### src/rtl/cms_ctrl_scheduler_if.sv
// Requester-side handshake bundle for cms_ctrl_scheduler.
// Requester i occupies slice [i*ADDR_WIDTH +: ADDR_WIDTH] of req_addr and the matching
// slice of req_wdata.
//   req_valid : per-requester write request
//   req_addr  : flattened request addresses
//   req_wdata : flattened request data
//   req_ready : one-hot (or zero) accept back to the requesters
`ifndef ADDR_WIDTH
`define ADDR_WIDTH 8
`endif
`ifndef DATA_WIDTH
`define DATA_WIDTH 32
`endif

interface cms_ctrl_scheduler_if #(
    parameter int unsigned NUM_REQ    = 3,
    parameter int unsigned ADDR_WIDTH = `ADDR_WIDTH,
    parameter int unsigned DATA_WIDTH = `DATA_WIDTH
);
    logic [NUM_REQ-1:0]            req_valid;
    logic [NUM_REQ*ADDR_WIDTH-1:0] req_addr;
    logic [NUM_REQ*DATA_WIDTH-1:0] req_wdata;
    logic [NUM_REQ-1:0]            req_ready;

    modport master (output req_valid, output req_addr, output req_wdata, input req_ready);
    modport slave  (input req_valid, input req_addr, input req_wdata, output req_ready);
endinterface

### src/rtl/cms_ctrl_scheduler.sv
// Round-robin scheduler that plays requester writes into the edge-triggered CMS control port
// as setup / write-enable-high / gap strobes.
//   clk, rst_n        : clock, asynchronous active-low reset
//   req               : requester handshake bundle (slave side)
//   ctrl_addr         : registered control address (held between handshakes)
//   ctrl_wdata        : registered control data (held between handshakes)
//   ctrl_write_enable : registered write strobe
//   busy              : FSM is not idle
//   last_grant        : index of the most recently accepted requester
//   write_count       : completed strobes, wraps at 16 bits
`ifndef ADDR_WIDTH
`define ADDR_WIDTH 8
`endif
`ifndef DATA_WIDTH
`define DATA_WIDTH 32
`endif

module cms_ctrl_scheduler #(
    parameter int unsigned NUM_REQ        = 3,
    parameter int unsigned ADDR_WIDTH     = `ADDR_WIDTH,
    parameter int unsigned DATA_WIDTH     = `DATA_WIDTH,
    parameter int unsigned WE_HIGH_CYCLES = 1,
    parameter int unsigned GAP_CYCLES     = 1
) (
    input  logic                       clk,
    input  logic                       rst_n,
    cms_ctrl_scheduler_if.slave        req,
    output logic [ADDR_WIDTH-1:0]      ctrl_addr,
    output logic [DATA_WIDTH-1:0]      ctrl_wdata,
    output logic                       ctrl_write_enable,
    output logic                       busy,
    output logic [$clog2(NUM_REQ)-1:0] last_grant,
    output logic [15:0]                write_count
);
    localparam int unsigned GrantW = $clog2(NUM_REQ);
    localparam int unsigned CntMax = (WE_HIGH_CYCLES > GAP_CYCLES) ? WE_HIGH_CYCLES : GAP_CYCLES;
    localparam int unsigned CntW   = $clog2(CntMax + 1);
    localparam logic [CntW-1:0] WeLoad  = CntW'(WE_HIGH_CYCLES - 1);
    localparam logic [CntW-1:0] GapLoad = CntW'(GAP_CYCLES - 1);

    localparam logic [1:0] StIdle   = 2'd0;
    localparam logic [1:0] StSetup  = 2'd1;
    localparam logic [1:0] StStrobe = 2'd2;
    localparam logic [1:0] StGap    = 2'd3;

    logic [1:0]            state_q, state_d;
    logic [CntW-1:0]       cnt_q, cnt_d;
    logic                  we_q, we_d;
    logic [ADDR_WIDTH-1:0] addr_q, addr_d;
    logic [DATA_WIDTH-1:0] wdata_q, wdata_d;
    logic [GrantW-1:0]     rr_ptr_q, rr_ptr_d;
    logic [GrantW-1:0]     grant_q, grant_d;
    logic [15:0]           write_count_q, write_count_d;

    logic                  grant_found;
    logic [GrantW-1:0]     grant_idx;
    logic [ADDR_WIDTH-1:0] grant_addr;
    logic [DATA_WIDTH-1:0] grant_wdata;
    logic                  hi_found;
    int                    lo_sel, hi_sel;
    logic [NUM_REQ-1:0]    ready;

    // Round-robin search: the lowest valid index at or above rr_ptr wins; if none exists the
    // search wraps and the lowest valid index overall wins.
    always_comb begin
        grant_found = 1'b0;
        hi_found    = 1'b0;
        lo_sel      = 0;
        hi_sel      = 0;
        for (int i = NUM_REQ - 1; i >= 0; i--) begin
            if (req.req_valid[i]) begin
                grant_found = 1'b1;
                lo_sel      = i;
                if (i >= int'(rr_ptr_q)) begin
                    hi_found = 1'b1;
                    hi_sel   = i;
                end
            end
        end
        grant_idx   = hi_found ? GrantW'(hi_sel) : GrantW'(lo_sel);
        grant_addr  = '0;
        grant_wdata = '0;
        for (int i = 0; i < NUM_REQ; i++) begin
            if (grant_idx == GrantW'(i)) begin
                grant_addr  = req.req_addr[i*ADDR_WIDTH +: ADDR_WIDTH];
                grant_wdata = req.req_wdata[i*DATA_WIDTH +: DATA_WIDTH];
            end
        end
    end

    // Gated by rst_n so no requester sees an accept while reset is asserted.
    always_comb begin
        ready = '0;
        if (rst_n && (state_q == StIdle) && grant_found) begin
            ready[grant_idx] = 1'b1;
        end
    end
    assign req.req_ready = ready;

    always_comb begin
        state_d       = state_q;
        cnt_d         = cnt_q;
        we_d          = we_q;
        addr_d        = addr_q;
        wdata_d       = wdata_q;
        rr_ptr_d      = rr_ptr_q;
        grant_d       = grant_q;
        write_count_d = write_count_q;
        case (state_q)
            StIdle: begin
                if (grant_found) begin
                    addr_d   = grant_addr;
                    wdata_d  = grant_wdata;
                    grant_d  = grant_idx;
                    rr_ptr_d = (grant_idx == GrantW'(NUM_REQ - 1)) ? '0 : grant_idx + 1'b1;
                    state_d  = StSetup;
                end
            end
            StSetup: begin
                cnt_d   = WeLoad;
                we_d    = 1'b1;
                state_d = StStrobe;
            end
            StStrobe: begin
                if (cnt_q == '0) begin
                    we_d          = 1'b0;
                    write_count_d = write_count_q + 16'd1;
                    cnt_d         = GapLoad;
                    state_d       = StGap;
                end else begin
                    cnt_d = cnt_q - 1'b1;
                end
            end
            default: begin
                if (cnt_q == '0) begin
                    state_d = StIdle;
                end else begin
                    cnt_d = cnt_q - 1'b1;
                end
            end
        endcase
    end

    always_ff @(posedge clk or negedge rst_n) begin
        if (!rst_n) begin
            state_q       <= StIdle;
            cnt_q         <= '0;
            we_q          <= 1'b0;
            addr_q        <= '0;
            wdata_q       <= '0;
            rr_ptr_q      <= '0;
            grant_q       <= '0;
            write_count_q <= '0;
        end else begin
            state_q       <= state_d;
            cnt_q         <= cnt_d;
            we_q          <= we_d;
            addr_q        <= addr_d;
            wdata_q       <= wdata_d;
            rr_ptr_q      <= rr_ptr_d;
            grant_q       <= grant_d;
            write_count_q <= write_count_d;
        end
    end

    assign ctrl_addr         = addr_q;
    assign ctrl_wdata        = wdata_q;
    assign ctrl_write_enable = we_q;
    assign busy              = (state_q != StIdle);
    assign last_grant        = grant_q;
    assign write_count       = write_count_q;
endmodule

### src/flat_wrapper.sv
// flat-port wrapper written by rule: the top's interface ports become plain ports
module cms_ctrl_scheduler_flat 
#(
    parameter int unsigned NUM_REQ        = 3,
    parameter int unsigned ADDR_WIDTH     = `ADDR_WIDTH,
    parameter int unsigned DATA_WIDTH     = `DATA_WIDTH,
    parameter int unsigned WE_HIGH_CYCLES = 1,
    parameter int unsigned GAP_CYCLES     = 1
)
  (clk, rst_n, ctrl_addr, ctrl_wdata, ctrl_write_enable, busy, last_grant, write_count, req_req_valid, req_req_addr, req_req_wdata, req_req_ready);
  cms_ctrl_scheduler_if #(.NUM_REQ(NUM_REQ), .ADDR_WIDTH(ADDR_WIDTH), .DATA_WIDTH(DATA_WIDTH)) req_i ();
  input  logic clk;
  input  logic rst_n;
  output logic [ADDR_WIDTH-1:0] ctrl_addr;
  output logic [DATA_WIDTH-1:0] ctrl_wdata;
  output logic ctrl_write_enable;
  output logic busy;
  output logic [$clog2(NUM_REQ)-1:0] last_grant;
  output logic [15:0] write_count;
  input wire logic [$bits(req_i.req_valid)-1:0] req_req_valid;
  input wire logic [$bits(req_i.req_addr)-1:0] req_req_addr;
  input wire logic [$bits(req_i.req_wdata)-1:0] req_req_wdata;
  output wire logic [$bits(req_i.req_ready)-1:0] req_req_ready;
  assign req_i.req_valid = req_req_valid;
  assign req_i.req_addr = req_req_addr;
  assign req_i.req_wdata = req_req_wdata;
  assign req_req_ready = req_i.req_ready;
  cms_ctrl_scheduler #(.NUM_REQ(NUM_REQ), .ADDR_WIDTH(ADDR_WIDTH), .DATA_WIDTH(DATA_WIDTH), .WE_HIGH_CYCLES(WE_HIGH_CYCLES), .GAP_CYCLES(GAP_CYCLES)) u_core (.clk(clk), .rst_n(rst_n), .req(req_i), .ctrl_addr(ctrl_addr), .ctrl_wdata(ctrl_wdata), .ctrl_write_enable(ctrl_write_enable), .busy(busy), .last_grant(last_grant), .write_count(write_count));
endmodule
### config.mk
export PLATFORM = ihp-sg13g2
export DESIGN_NAME = cms_ctrl_scheduler_flat
export DESIGN_NICKNAME = d
export VERILOG_FILES = /design/src/rtl/cms_ctrl_scheduler_if.sv /design/src/rtl/cms_ctrl_scheduler.sv /design/src/flat_wrapper.sv
export SDC_FILE = /design/constraint.sdc
export NUM_CORES = 1
export LEC_CHECK = 0
export BUFFER_PORTS_ARGS = -buffer_cell sg13g2_buf_2
export CAP_MARGIN = 20
export CORE_MARGIN = 20
export CORE_UTILIZATION = 35
export CTS_CLUSTER_DIAMETER = 50
export DETAILED_ROUTE_END_ITERATION = 10
export MAX_ROUTING_LAYER = Metal4
export PLACE_DENSITY = 0.68
export SLEW_MARGIN = 10
export SYNTH_ARGS = -nofsm -noshare
export SYNTH_HDL_FRONTEND = slang
export SYNTH_SLANG_ARGS = --single-unit
export TNS_END_PERCENT = 20
### constraint.sdc
create_clock -name clk -period 1.1 [get_ports clk]
set_input_delay 0.22 -clock clk [delete_from_list [all_inputs] [get_ports clk]]
set_output_delay 0.22 -clock clk [all_outputs]
set_load 0.005 [all_outputs]
Yosys cells after proc, flatten, opt, wreduce, memory -nomap -nowiden
Cells that the tools add are included.
W data, S select, Z words.
{"block": "word_totals", "output_inout_bits": 63, "in_bits": 125, "word_cells": 72, "reg_bits": 64}
{"block": "classes", "bitwise": 1, "n_addsub": 3, "eq_ne": 7, "order_cmp": 5, "n_mux": 37, "n_reduce_logical": 11}
{"op": "$mux W32", "n": 3}
{"op": "$mux W2", "n": 14}
{"op": "$mux W8", "n": 3}
{"op": "$add A16 B1 Y16 const B", "n": 1}
{"op": "$mux W1", "n": 12}
{"op": "$pmux W2 S3", "n": 1}
{"op": "$reduce_and A2 Y1", "n": 3}
{"op": "$eq A2 B1 Y1 const B", "n": 2}
{"op": "$eq A2 B2 Y1 const B", "n": 2}
{"op": "$ge A1 B2 Y1 const A", "n": 2}
{"op": "$logic_not A2 Y1", "n": 2}
{"op": "$pmux W1 S2", "n": 2}
{"op": "$reduce_bool A2 Y1", "n": 2}
{"op": "$logic_and A1 B1 Y1", "n": 3}
{"op": "$lt A2 B3 Y1 const B", "n": 1}
{"op": "$mux W3", "n": 1}
{"op": "$ne A3 B3 Y1 const B", "n": 1}
{"op": "$reduce_and A3 Y1", "n": 1}
{"op": "$add A2 B1 Y2 const B", "n": 1}
{"op": "$demux W1 S2", "n": 1}
{"op": "$ge A2 B1 Y1 const B", "n": 1}
{"op": "$ge A2 B2 Y1 const A", "n": 1}
{"op": "$ne A2 B1 Y1 const B", "n": 1}
{"op": "$ne A2 B2 Y1 const B", "n": 1}
{"op": "2 further kinds", "n": 2}

Depth between registers and ports, before layout
Gate-level depths: netlist of run 1.
{"block": "depth", "word_depth": 13, "depth_mapped": 8, "mapped_depth_nobuf": 5}

Worst setup path after synthesis of run 1
No wires, ideal clock.
{"block": "synth_path", "path_type": "register to output", "from": "register u_core.state_q[0]", "to": "output req_req_ready[2]", "path_slack_ns": -0.012, "arrival_ns": 0.892, "path_stages_with_launch": 7, "path_cell_list": "dfrbpq_1 or2_1 buf_4 or2_1 a21oi_2 buf_8 and2_1"}
{"block": "synth_between", "elab_chain_len": 4}
{"item": "from (decl)", "line": "cms_ctrl_scheduler.sv:46", "rtl": "logic [1:0] state_q, state_d;"}
{"item": "from (signal assigned)", "line": "cms_ctrl_scheduler.sv:146", "rtl": "state_q <= StIdle;"}
{"item": "from (signal assigned)", "line": "cms_ctrl_scheduler.sv:155", "rtl": "state_q <= state_d;"}
{"item": "$logic_not A2 Y1", "line": "cms_ctrl_scheduler.sv:94", "rtl": "if (rst_n && (state_q == StIdle) && grant_found) begin"}
{"item": "$logic_and A1 B1 Y1 (2 in series)", "line": "cms_ctrl_scheduler.sv:94"}
{"item": "$mux W3", "line": "cms_ctrl_scheduler.sv:94"}
{"item": "to (decl)", "line": "flat_wrapper.sv:23", "rtl": "output wire logic [$bits(req_i.req_ready)-1:0] req_req_ready;"}
Every way passes these cells.

Final worst setup path of run 1
{"block": "layout_path", "from": "register u_core.rr_ptr_q[1]", "to": "output req_req_ready[1]"}
{"block": "layout_between", "elab_chain_len": 13, "elab_cells_between_ends": 22}
{"item": "from (decl)", "line": "cms_ctrl_scheduler.sv:51", "rtl": "logic [GrantW-1:0] rr_ptr_q, rr_ptr_d;"}
{"item": "from (signal assigned)", "line": "cms_ctrl_scheduler.sv:160", "rtl": "rr_ptr_q <= rr_ptr_d;"}
{"item": "$ge A2 B2 Y1", "line": "cms_ctrl_scheduler.sv:74", "rtl": "if (i >= int'(rr_ptr_q)) begin"}
{"item": "$mux W1 / $mux W2 (equally long branches)", "line": "cms_ctrl_scheduler.sv:74"}
{"item": "$mux W1 / $mux W2 (equally long branches)", "line": "cms_ctrl_scheduler.sv:71", "rtl": "if (req.req_valid[i]) begin"}
{"item": "$mux W1 / $mux W2 (equally long branches)", "line": "cms_ctrl_scheduler.sv:74"}
{"item": "$mux W1 / $mux W2 (equally long branches)", "line": "cms_ctrl_scheduler.sv:71"}
{"item": "$mux W1 / $mux W2 (equally long branches)", "line": "cms_ctrl_scheduler.sv:74"}
{"item": "$mux W1 / $mux W2 (equally long branches)", "line": "cms_ctrl_scheduler.sv:71"}
{"item": "$mux W2 (*)", "line": "cms_ctrl_scheduler.sv:80", "rtl": "grant_idx = hi_found ? GrantW'(hi_sel) : GrantW'(lo_sel);"}
{"item": "$lt A2 B3 Y1 (implied by the code) / $ge A2 B1 Y1 (equally long branches)", "line": "cms_ctrl_scheduler.sv:95", "rtl": "ready[grant_idx] = 1'b1;"}
{"item": "$logic_and A1 B1 Y1 (implied by the code)", "line": "cms_ctrl_scheduler.sv:95"}
{"item": "$mux W1 (implied by the code)", "line": "cms_ctrl_scheduler.sv:95"}
{"item": "$demux W1 S2 (*)", "line": "cms_ctrl_scheduler.sv:95"}
{"item": "$mux W3 (*)", "line": "cms_ctrl_scheduler.sv:94"}
Mark *: on every way between the ends. The rest lies on a longest branch, timed or not.

==> flow_summary.ini, run 1 <==
[status]
status = finished with violations
violations = fanout limit, setup timing

[finish]
area_growth_syn_to_layout_pct = 52.8
final_cell_area_sq_um = 8240
drive_above_1_share = 0.457
n_antenna_cell = 0
fin_nets = 673
final_cells = 560

[routing]
vias = 3164
ant_nets = 0
viasPerCell = 5.65
detail_route.wirelength_um = 16600
initialDrtViolationCount = 189
wl_per_cell_um = 29.6
drt_pre_antenna_iters = 4
drc_errors = 0

[sta]
finalCritPeriodShare = 1.21
grt_setup_unrepaired = yes
drv_slew = 0
fin_crit_ns = 1.33
setup_slack_ns = -0.234
drv_fanout = 1
skew_ns = 0.00839
fmax_mhz = 750
slew_headroom = 0.908
hold_violations = 0
tightest_slew_ns = 0.230
setup-violations-final = 29

[setup_path]
cp-start-kind = register
critPathMaxFanout = 4
rrSetupSlack_ns = -0.10
crit_chain = nand2b_2 -> buf_1 -> a21oi_2 -> buf_8 -> and3_1 -> buf_2
cp_slowest_cell = dfrbpq_2
crit_required_ns = 0.88
end_kind = output port
reg2reg_to = u_core.ctrl_addr[5]
setup.worst_path.class = register to output port
reg2reg_from = u_core.rr_ptr_q[1]
critPathMaxStageDelay_ns = 0.20
crit_start = u_core.rr_ptr_q[1]
worstRegToRegCells = 8
arrival_ns = 1.11

[power]
power_density_nw_per_um2 = 1200
ir_drop_mv = 19.3
power.leakage_nw = 482
total_power_mw = 9.86

[clock_network]
h-tree-depth = 4
path_clk_slew_ns = 0.03
cts.sinks = 62
cts_tree = built
cts_buffers = 17
max-clock-path-buffers = 2
clk_latency_ns = 0.34
cts_root_buf = buf_4

[floorplan]
floorplan.initialDensity = 0.360
die_x_um = 164
rows = 32
die_h_um = 164
pin_count = 188
taps = 0
core_sq_um = 15000
die-area_sq_um = 26900

[logic_synthesis]
synthTopCellsByArea = dfrbpq_1 56%, a22oi_1 15%, o21ai_1 6.2%
yosysTopAreaCell = dfrbpq_1
yosysWarningCount = 1
netlist_top_cells_count = 74 x a22oi_1, 62 x dfrbpq_1, 37 x o21ai_1
synth_most_common_cell = a22oi_1
synth_top_area_share = 0.564
synthFlopType = dfrbpq_1
syn_inst = 285
synth-seq-cells = 62
synth_cell_type_count = 27
avgSynthCellArea_sq_um = 18.9
seq_area_frac_synth = 0.564
syn_nets = 410
syn_area_sq_um = 5390

[grt]
grt_pass1_vias = 3448
grt.total_usage = 0.113
grt_start_max_net_pins = 17
grt_antenna_before_repair = 0
grt_overflow = 0
grt_pass1_wl_um = 24100

[placed_design]
placed_cell_area_sq_um = 7600
io_buffers = 187
gp_congestion = 0.733
pre_cts_ws_ns = -0.0457
placed_cells = 518
dp_hpwl_um = 13500

[job]
maxCapViolations = 0

[min_path]
hold_path.class = primary input to register
min_to = u_core.ctrl_wdata[26]
hold_path_depth = 3
min_from = req_req_wdata[58]
[per-stage QoR]
stage                     TNS [ns]  hold WS [ns]  utilization
after floorplan                  0         0.265            -
after global placement           0         0.270        0.507
after detailed placement    -0.359         0.275        0.507
after CTS                    -1.95        0.0694        0.544
after global routing         -5.00        0.0511        0.550
final                        -1.87        0.0811        0.550
[cell usage in the layout, fill, tap and decap left out, drive strengths merged]
cell type  synthesis  layout
xor2               6       6
xnor2             11      11
inv                4       6
nor2b              1       1
nand2b             2       2
nor3               3       3
or2                3       3
nor2               2       2
and4               2       2
dfrbpq            62      62
mux2               1       1
nand4              2       2
and2               6       6
and3               2       2
a21oi              5       5
a22oi             74      74
buf               22     295
nand2             18      18
nand3             19      19
a21o               3       3
o21ai             37      37
[power by group]
part           internal, mW  switching, mW
clock                  1.22          0.681
combinational          1.73           1.58
sequential             4.34          0.296
total                  7.30           2.56
[registers in the layout, indices dropped and copies added (netlist names)]
register                  count
u_core.ctrl_addr              8
u_core.write_count           16
u_core.last_grant             1
u_core.ctrl_write_enable      1
u_core.rr_ptr_q               2
u_core.state_q                2
u_core.ctrl_wdata            32
[area by class of cell]
cell class,count,area [sq um]
Timing Repair Buffer,266,2610
Fill cell,855,6740
Multi-Input combinational cell,197,2060
Sequential cell,62,3040
Clock inverter,2,10.9
Clock buffer,29,479
Inverter,4,21.8
[logic make-up (layout without fill, tap and decap cells)]
logic type	Yosys count	after routing	synth area share
compound gates	119	119	0.230
flops	62	62	0.564
simple gates	60	60	0.101
buf+inv	26	301	0.0559
xor+xnor	17	17	0.0458
mux	1	1	0.00337
[routing by layer]
layer,share of wire,wire (um),GRT usage,vias up
Metal5,0,0,-,-
Metal3,0.45,7460,0.131,41
Metal1,-,-,-,1664
Metal2,0.54,8900,0.205,1459
Metal4,0.012,202,0,0
[worst max path at each step]
stage | end | slack (ns)
floorplan | req_req_ready[2] | 0.009
global placement | req_req_ready[1] | 0.02
detailed placement | u_core.ctrl_wdata[20] | -0.05
CTS | req_req_ready[2] | -0.24
global route | req_req_ready[1] | -0.30
finish | req_req_ready[1] | -0.23
[what timing repair did]
item	in CTS	in global routing
hold buffers	0	0
pin swaps	9	8
endpoints found under the setup margin	8	52
setup buffers	7	4
gates resized for setup	5	11
[critical path, delay by kind of cell (launching register included)]
family | cells | cell delay (ns)
AND/OR/NAND/NOR | 2 | 0.24
AO/OA/AOI/OAI | 1 | 0.08
flip-flops | 1 | 0.20
buffers and inverters | 3 | 0.26
Power figures use the tool's default switching activity.
==> run 2: changes to the inputs <==
==> constraint.sdc (replaced) <==
create_clock -name clk -period 1.1 [get_ports clk]
set_input_delay 0.33 -clock clk [delete_from_list [all_inputs] [get_ports clk]]
set_output_delay 0.33 -clock clk [all_outputs]
set_load 0.02 [all_outputs]
==> run 2 against run 1 <==
Compared with the run above:
- maximum frequency fell by 6.0%
- routed wire length grew 3.9%
- the flow still finishes with violations (fanout limit, setup timing)
- final cell count up 4.3%
- critical path type unchanged
- worst hold slack improved by 0.12 ns
- clock skew grew 0.00052 ns
- worst setup slack got worse by 0.085 ns
==> flow_summary.ini, run 2 (synthesis gave the netlist of run 1 again) <==
[status]
status = finished with violations
violations = fanout limit, setup timing

[floorplan]
rows = 32
floorplan.initialDensity = 0.360
core_sq_um = 15000
die-area_sq_um = 26900
taps = 0
die_x_um = 164
pin_count = 188
die_h_um = 164

[setup_path]
critPathMaxFanout = 4
end_kind = output port
cp-start-kind = register
setup.worst_path.class = register to output port
reg2reg_from = u_core.rr_ptr_q[1]
arrival_ns = 1.09
endpoint = req_req_ready[1]
rrSetupSlack_ns = -0.25
crit_start = u_core.state_q[1]
worstRegToRegCells = 13
crit_required_ns = 0.77
reg2reg_to = u_core.ctrl_wdata[25]

[sta]
grt_setup_unrepaired = yes
slew_headroom = 0.902
finalCritPeriodShare = 1.29
skew_ns = 0.00892
fmax_mhz = 705
fin_crit_ns = 1.42
tightest_slew_ns = 0.245
setup_slack_ns = -0.318
drv_fanout = 1
setup-violations-final = 46
hold_violations = 0
drv_slew = 0

[clock_network]
cts_buffers = 17
cts_root_buf = buf_4
path_clk_slew_ns = 0.03
clk_latency_ns = 0.33
h-tree-depth = 4
max-clock-path-buffers = 2
cts_hold_buf = 0
cts_tree = built
cts.sinks = 62

[routing]
viasPerCell = 5.73
initialDrtViolationCount = 193
wl_per_cell_um = 29.5
drt_pre_antenna_iters = 4
vias = 3348
drc_errors = 0
ant_nets = 0
detail_route.wirelength_um = 17200

[power]
total_power_mw = 10.7
ir_drop_mv = 17.4
power.leakage_nw = 466
power_density_nw_per_um2 = 1240

[finish]
final_cells = 584
area_growth_syn_to_layout_pct = 60.8
num-fill-cells = 827
final_common_cell = buf_2
final_cell_mix = 199 x buf_2, 74 x a22oi_1, 71 x buf_1
final_cell_area_sq_um = 8670
largest_register_ffs = 32
fin_nets = 697
n_antenna_cell = 0
drive_above_1_share = 0.450

[placed_design]
dp_hpwl_um = 13800
placed_cell_area_sq_um = 7700
pre_cts_ws_ns = -0.358
gp_congestion = 0.741
io_buffers = 187
placed_cells = 537

[grt]
grt_pass1_vias = 3544
grt_overflow = 0
grt.total_usage = 0.117
grt_pass1_wl_um = 24900
grt_start_max_net_pins = 17
grt_antenna_before_repair = 0

[job]
maxCapViolations = 0

[min_path]
hold_path.class = primary input to register
## run 2: changes by cell type in the layout (fill, tap and decap cells not counted), sizes merged
cell  delta
buf     +24
## run 2: timing repair
item / in CTS / in global routing
gates cloned: 0 / 0
setup endpoints to repair: 47 / 61
pin swaps: 19 / 24
setup buffers: 16 / 4
resized for setup: 32 / 17
## run 2: through the flow
| step | utilization | setup TNS (ns) | hold slack [ns] |
|---|---|---|---|
| after floorplan | - | -0.383 | 0.265 |
| after global placement | 0.513 | -5.10 | 0.269 |
| after detailed placement | 0.514 | -12.52 | 0.273 |
| after CTS | 0.572 | -3.83 | 0.179 |
| after global routing | 0.579 | -11.73 | 0.160 |
| final | 0.579 | -7.47 | 0.196 |
## run 2: worst min-delay path by stage
| stage | start | endpoint | slack, ns | cells after the start |
|---|---|---|---|---|
| 2_1_floorplan | u_core.state_q[0] | u_core.state_q[0] | 0.26 | 1 |
| 3_3_place_gp | u_core.write_count[15] | u_core.write_count[15] | 0.27 | 1 |
| 3_5_place_dp | u_core.write_count[15] | u_core.write_count[15] | 0.27 | 1 |
| 4_1_cts | req_req_wdata[68] | u_core.ctrl_wdata[4] | 0.18 | 3 |
| 5_1_grt | req_req_wdata[68] | u_core.ctrl_wdata[4] | 0.16 | 3 |
| 6_report | req_req_wdata[58] | u_core.ctrl_wdata[26] | 0.20 | 3 |
## run 2: power by group
part | internal (mW) | switching (mW)
Sequential | 4.34 | 0.323
Clock | 1.22 | 0.663
Combinational | 2.07 | 2.12
Total | 7.63 | 3.11
## run 2: worst max-delay path: stages, from the launching register on
cell      delay, ns
dfrbpq_2       0.18
or2_1          0.15
buf_2          0.10
nor2_2         0.07
and3_1         0.16
buf_8          0.09
## run 2: area by class of cell
cell class	count	area, sq um	area share
Sequential cell	62	3040	0.351
Timing Repair Buffer	290	3040	0.351
Multi-Input combinational cell	197	2070	0.239
Clock buffer	29	479	0.0553
Inverter	4	21.8	0.00251
Clock inverter	2	10.9	0.00126
## run 2: metal layers
layer / global-route usage / vias to the layer above / wire [um]
Metal5: - / - / 0
Metal3: 0.131 / 52 / 7460
Metal1: - / 1714 / -
Metal4: 0 / 0 / 180
Metal2: 0.217 / 1582 / 9560
==> run 3: changes to the inputs <==
==> constraint.sdc (replaced) <==
create_clock -name clk -period 1.1 [get_ports clk]
set_input_delay 0 -clock clk [delete_from_list [all_inputs] [get_ports clk]]
set_output_delay 0 -clock clk [all_outputs]
set_load 0.02 [all_outputs]
==> run 3 against run 2 <==
Compared with the run above:
- the flow still finishes with violations (fanout limit, setup timing)
- sequential power about the same
- flip-flop and latch count unchanged
- highest routed layer unchanged
- largest cell class is now buffers
- critical endpoint is now req_req_ready[2]
- non-clock buffer count increased by 98
- maximum frequency increased by 17%
- clock power decreased by 7%
- critical path type unchanged
==> flow_summary.ini, run 3 (synthesis gave the netlist of run 1 again) <==
[routing]
drt_pre_antenna_iters = 4
vias = 3934
wl_metal3_um = 7450
drt-metal2-wl_um = 11600
initialDrtViolationCount = 315
drc_errors = 0
viasPerCell = 5.87
wl_metal4_um = 1800
ant_nets = 0
detail_route.wirelength_um = 20900
wl_per_cell_um = 31.1

[sta]
whs_ns = 0.0539
drv_fanout = 1
finalCritPeriodShare = 1.10
slew_headroom = 0.915
fin_crit_ns = 1.21
drv_slew = 0
setup_tns_ns = -2.06
hold_violations = 0
skew_ns = 0.00406
fmax_mhz = 827
setup-violations-final = 39
setup_slack_ns = -0.109
grt_setup_unrepaired = yes
tightest_slew_ns = 0.214

[placed_design]
pre_cts_ws_ns = 0.0286
dp_hpwl_um = 13300
io_buffers = 187
gp_congestion = 0.746

[power]
p_int_mw = 7.34
power.leakage_nw = 417
ir_drop_mv = 17.1
p_switching_mw = 3.06
power_frac_clock = 0.167
p_comb_frac = 0.387
seqPwrFrac = 0.446
swShare = 0.294
power_density_nw_per_um2 = 1030

[finish]
drive_above_1_share = 0.385
num-fill-cells = 673
final_cell_mix = 206 x buf_2, 124 x dlygate4sd3_1, 74 x a22oi_1
largest_register_ffs = 32
multiInputGateArea_sq_um = 2060
fin_nets = 795
ff_latch_area_sq_um = 3040
area_growth_syn_to_layout_pct = 88.2
n_antenna_cell = 0
final_common_cell = buf_2

[clock_network]
h-tree-depth = 4
cts_tree = built
cts.sinks = 62
cts_root_buf = buf_4
path_clk_slew_ns = 0.03
max-clock-path-buffers = 2
cts_buffers = 17
clk_latency_ns = 0.33

[grt]
grt_overflow = 0
grt.busiest_layer = Metal2
grt_pass1_wl_um = 28300
metal4_usage = 0.00633
metal2_usage = 0.286
grt_pass1_vias = 3756
gr-usage-metal3 = 0.121
grt_antenna_before_repair = 0
grt_start_max_net_pins = 17
grt.total_usage = 0.136

[floorplan]
die_x_um = 164
core_sq_um = 15000
die-area_sq_um = 26900
rows = 32
pin_count = 188
die_h_um = 164
taps = 0
floorplan.initialDensity = 0.360

[setup_path]
cp-start-kind = register
reg2reg_from = u_core.rr_ptr_q[1]
crit_required_ns = 1.10
reg2reg_to = u_core.ctrl_wdata[9]
end_kind = output port
critPathMaxFanout = 3
worstRegToRegCells = 9
rrSetupSlack_ns = -0.09
setup.worst_path.class = register to output port
arrival_ns = 1.21

[job]
maxCapViolations = 0

[min_path]
min_to = u_core.rr_ptr_q[0]
min_from = req_req_valid[1]
hold_path.class = primary input to register
hold_path_depth = 6

[status]
violations = fanout limit, setup timing
status = finished with violations
run 3: timing repair:
| item | 4_1_cts | 5_1_grt |
|---|---|---|
| gates resized for setup | 25 | 15 |
| setup buffers | 15 | 6 |
| pin swaps | 14 | 17 |
| hold endpoints to repair | 45 | 14 |
| hold buffers | 110 | 14 |
| setup endpoints to repair | 3 | 44 |
run 3: per-stage QoR:
step / cell area [sq um] / power [mW] / instances / util
5_1_grt: 10100 / 10.9 / 670 / 0.677
6_report: 10100 / 10.4 / 670 / 0.677
4_1_cts: 9820 / 10.2 / 656 / 0.655
3_3_place_gp: 7400 / 7.96 / 513 / 0.494
2_1_floorplan: 5390 / 6.57 / 285 / -
3_5_place_dp: 7400 / 8.05 / 513 / 0.494
run 3: how the worst max path moves through the flow:
stage,from,end,slack [ns],depth (start not counted)
after floorplan,u_core.write_count[3],u_core.write_count[15],0.002,5
after global placement,u_core.state_q[0],u_core.ctrl_wdata[4],0.05,6
after detailed placement,u_core.state_q[1],u_core.ctrl_wdata[9],0.03,6
after CTS,u_core.state_q[0],req_req_ready[2],-0.09,7
after global routing,u_core.state_q[1],req_req_ready[0],-0.18,6
final,u_core.state_q[1],req_req_ready[2],-0.11,7
run 3: critical path, stage by stage, from the launching register on:
cell and delay (ns):
dfrbpq_1 0.18, or2_1 0.15, or2_1 0.13, a21oi_2 0.08, buf_8 0.09, buf_8 0.06, and2_1 0.11, buf_8 0.09
run 3: layout make-up:
type / count / share of cell area
Timing Repair Buffer: 388 / 0.455
Sequential cell: 62 / 0.300
Multi-Input combinational cell: 197 / 0.203
Clock buffer: 17 / 0.0386
Inverter: 4 / 0.00215
Clock inverter: 2 / 0.00107
run 3: power groups by stage:
stage	logic (mW)	clock network (mW)	registers [mW]
6_report	4.02	1.74	4.64
3_5_place_dp	3.39	0	4.66
3_3_place_gp	3.33	0	4.63
4_1_cts	3.81	1.76	4.63
5_1_grt	4.35	1.85	4.69
2_1_floorplan	1.45	0	5.11
run 3: routing by layer:
metal / share of wire / vias to the layer above
Metal5: 0 / -
Metal4: 0.086 / 0
Metal3: 0.36 / 202
Metal2: 0.56 / 1833
Metal1: - / 1899
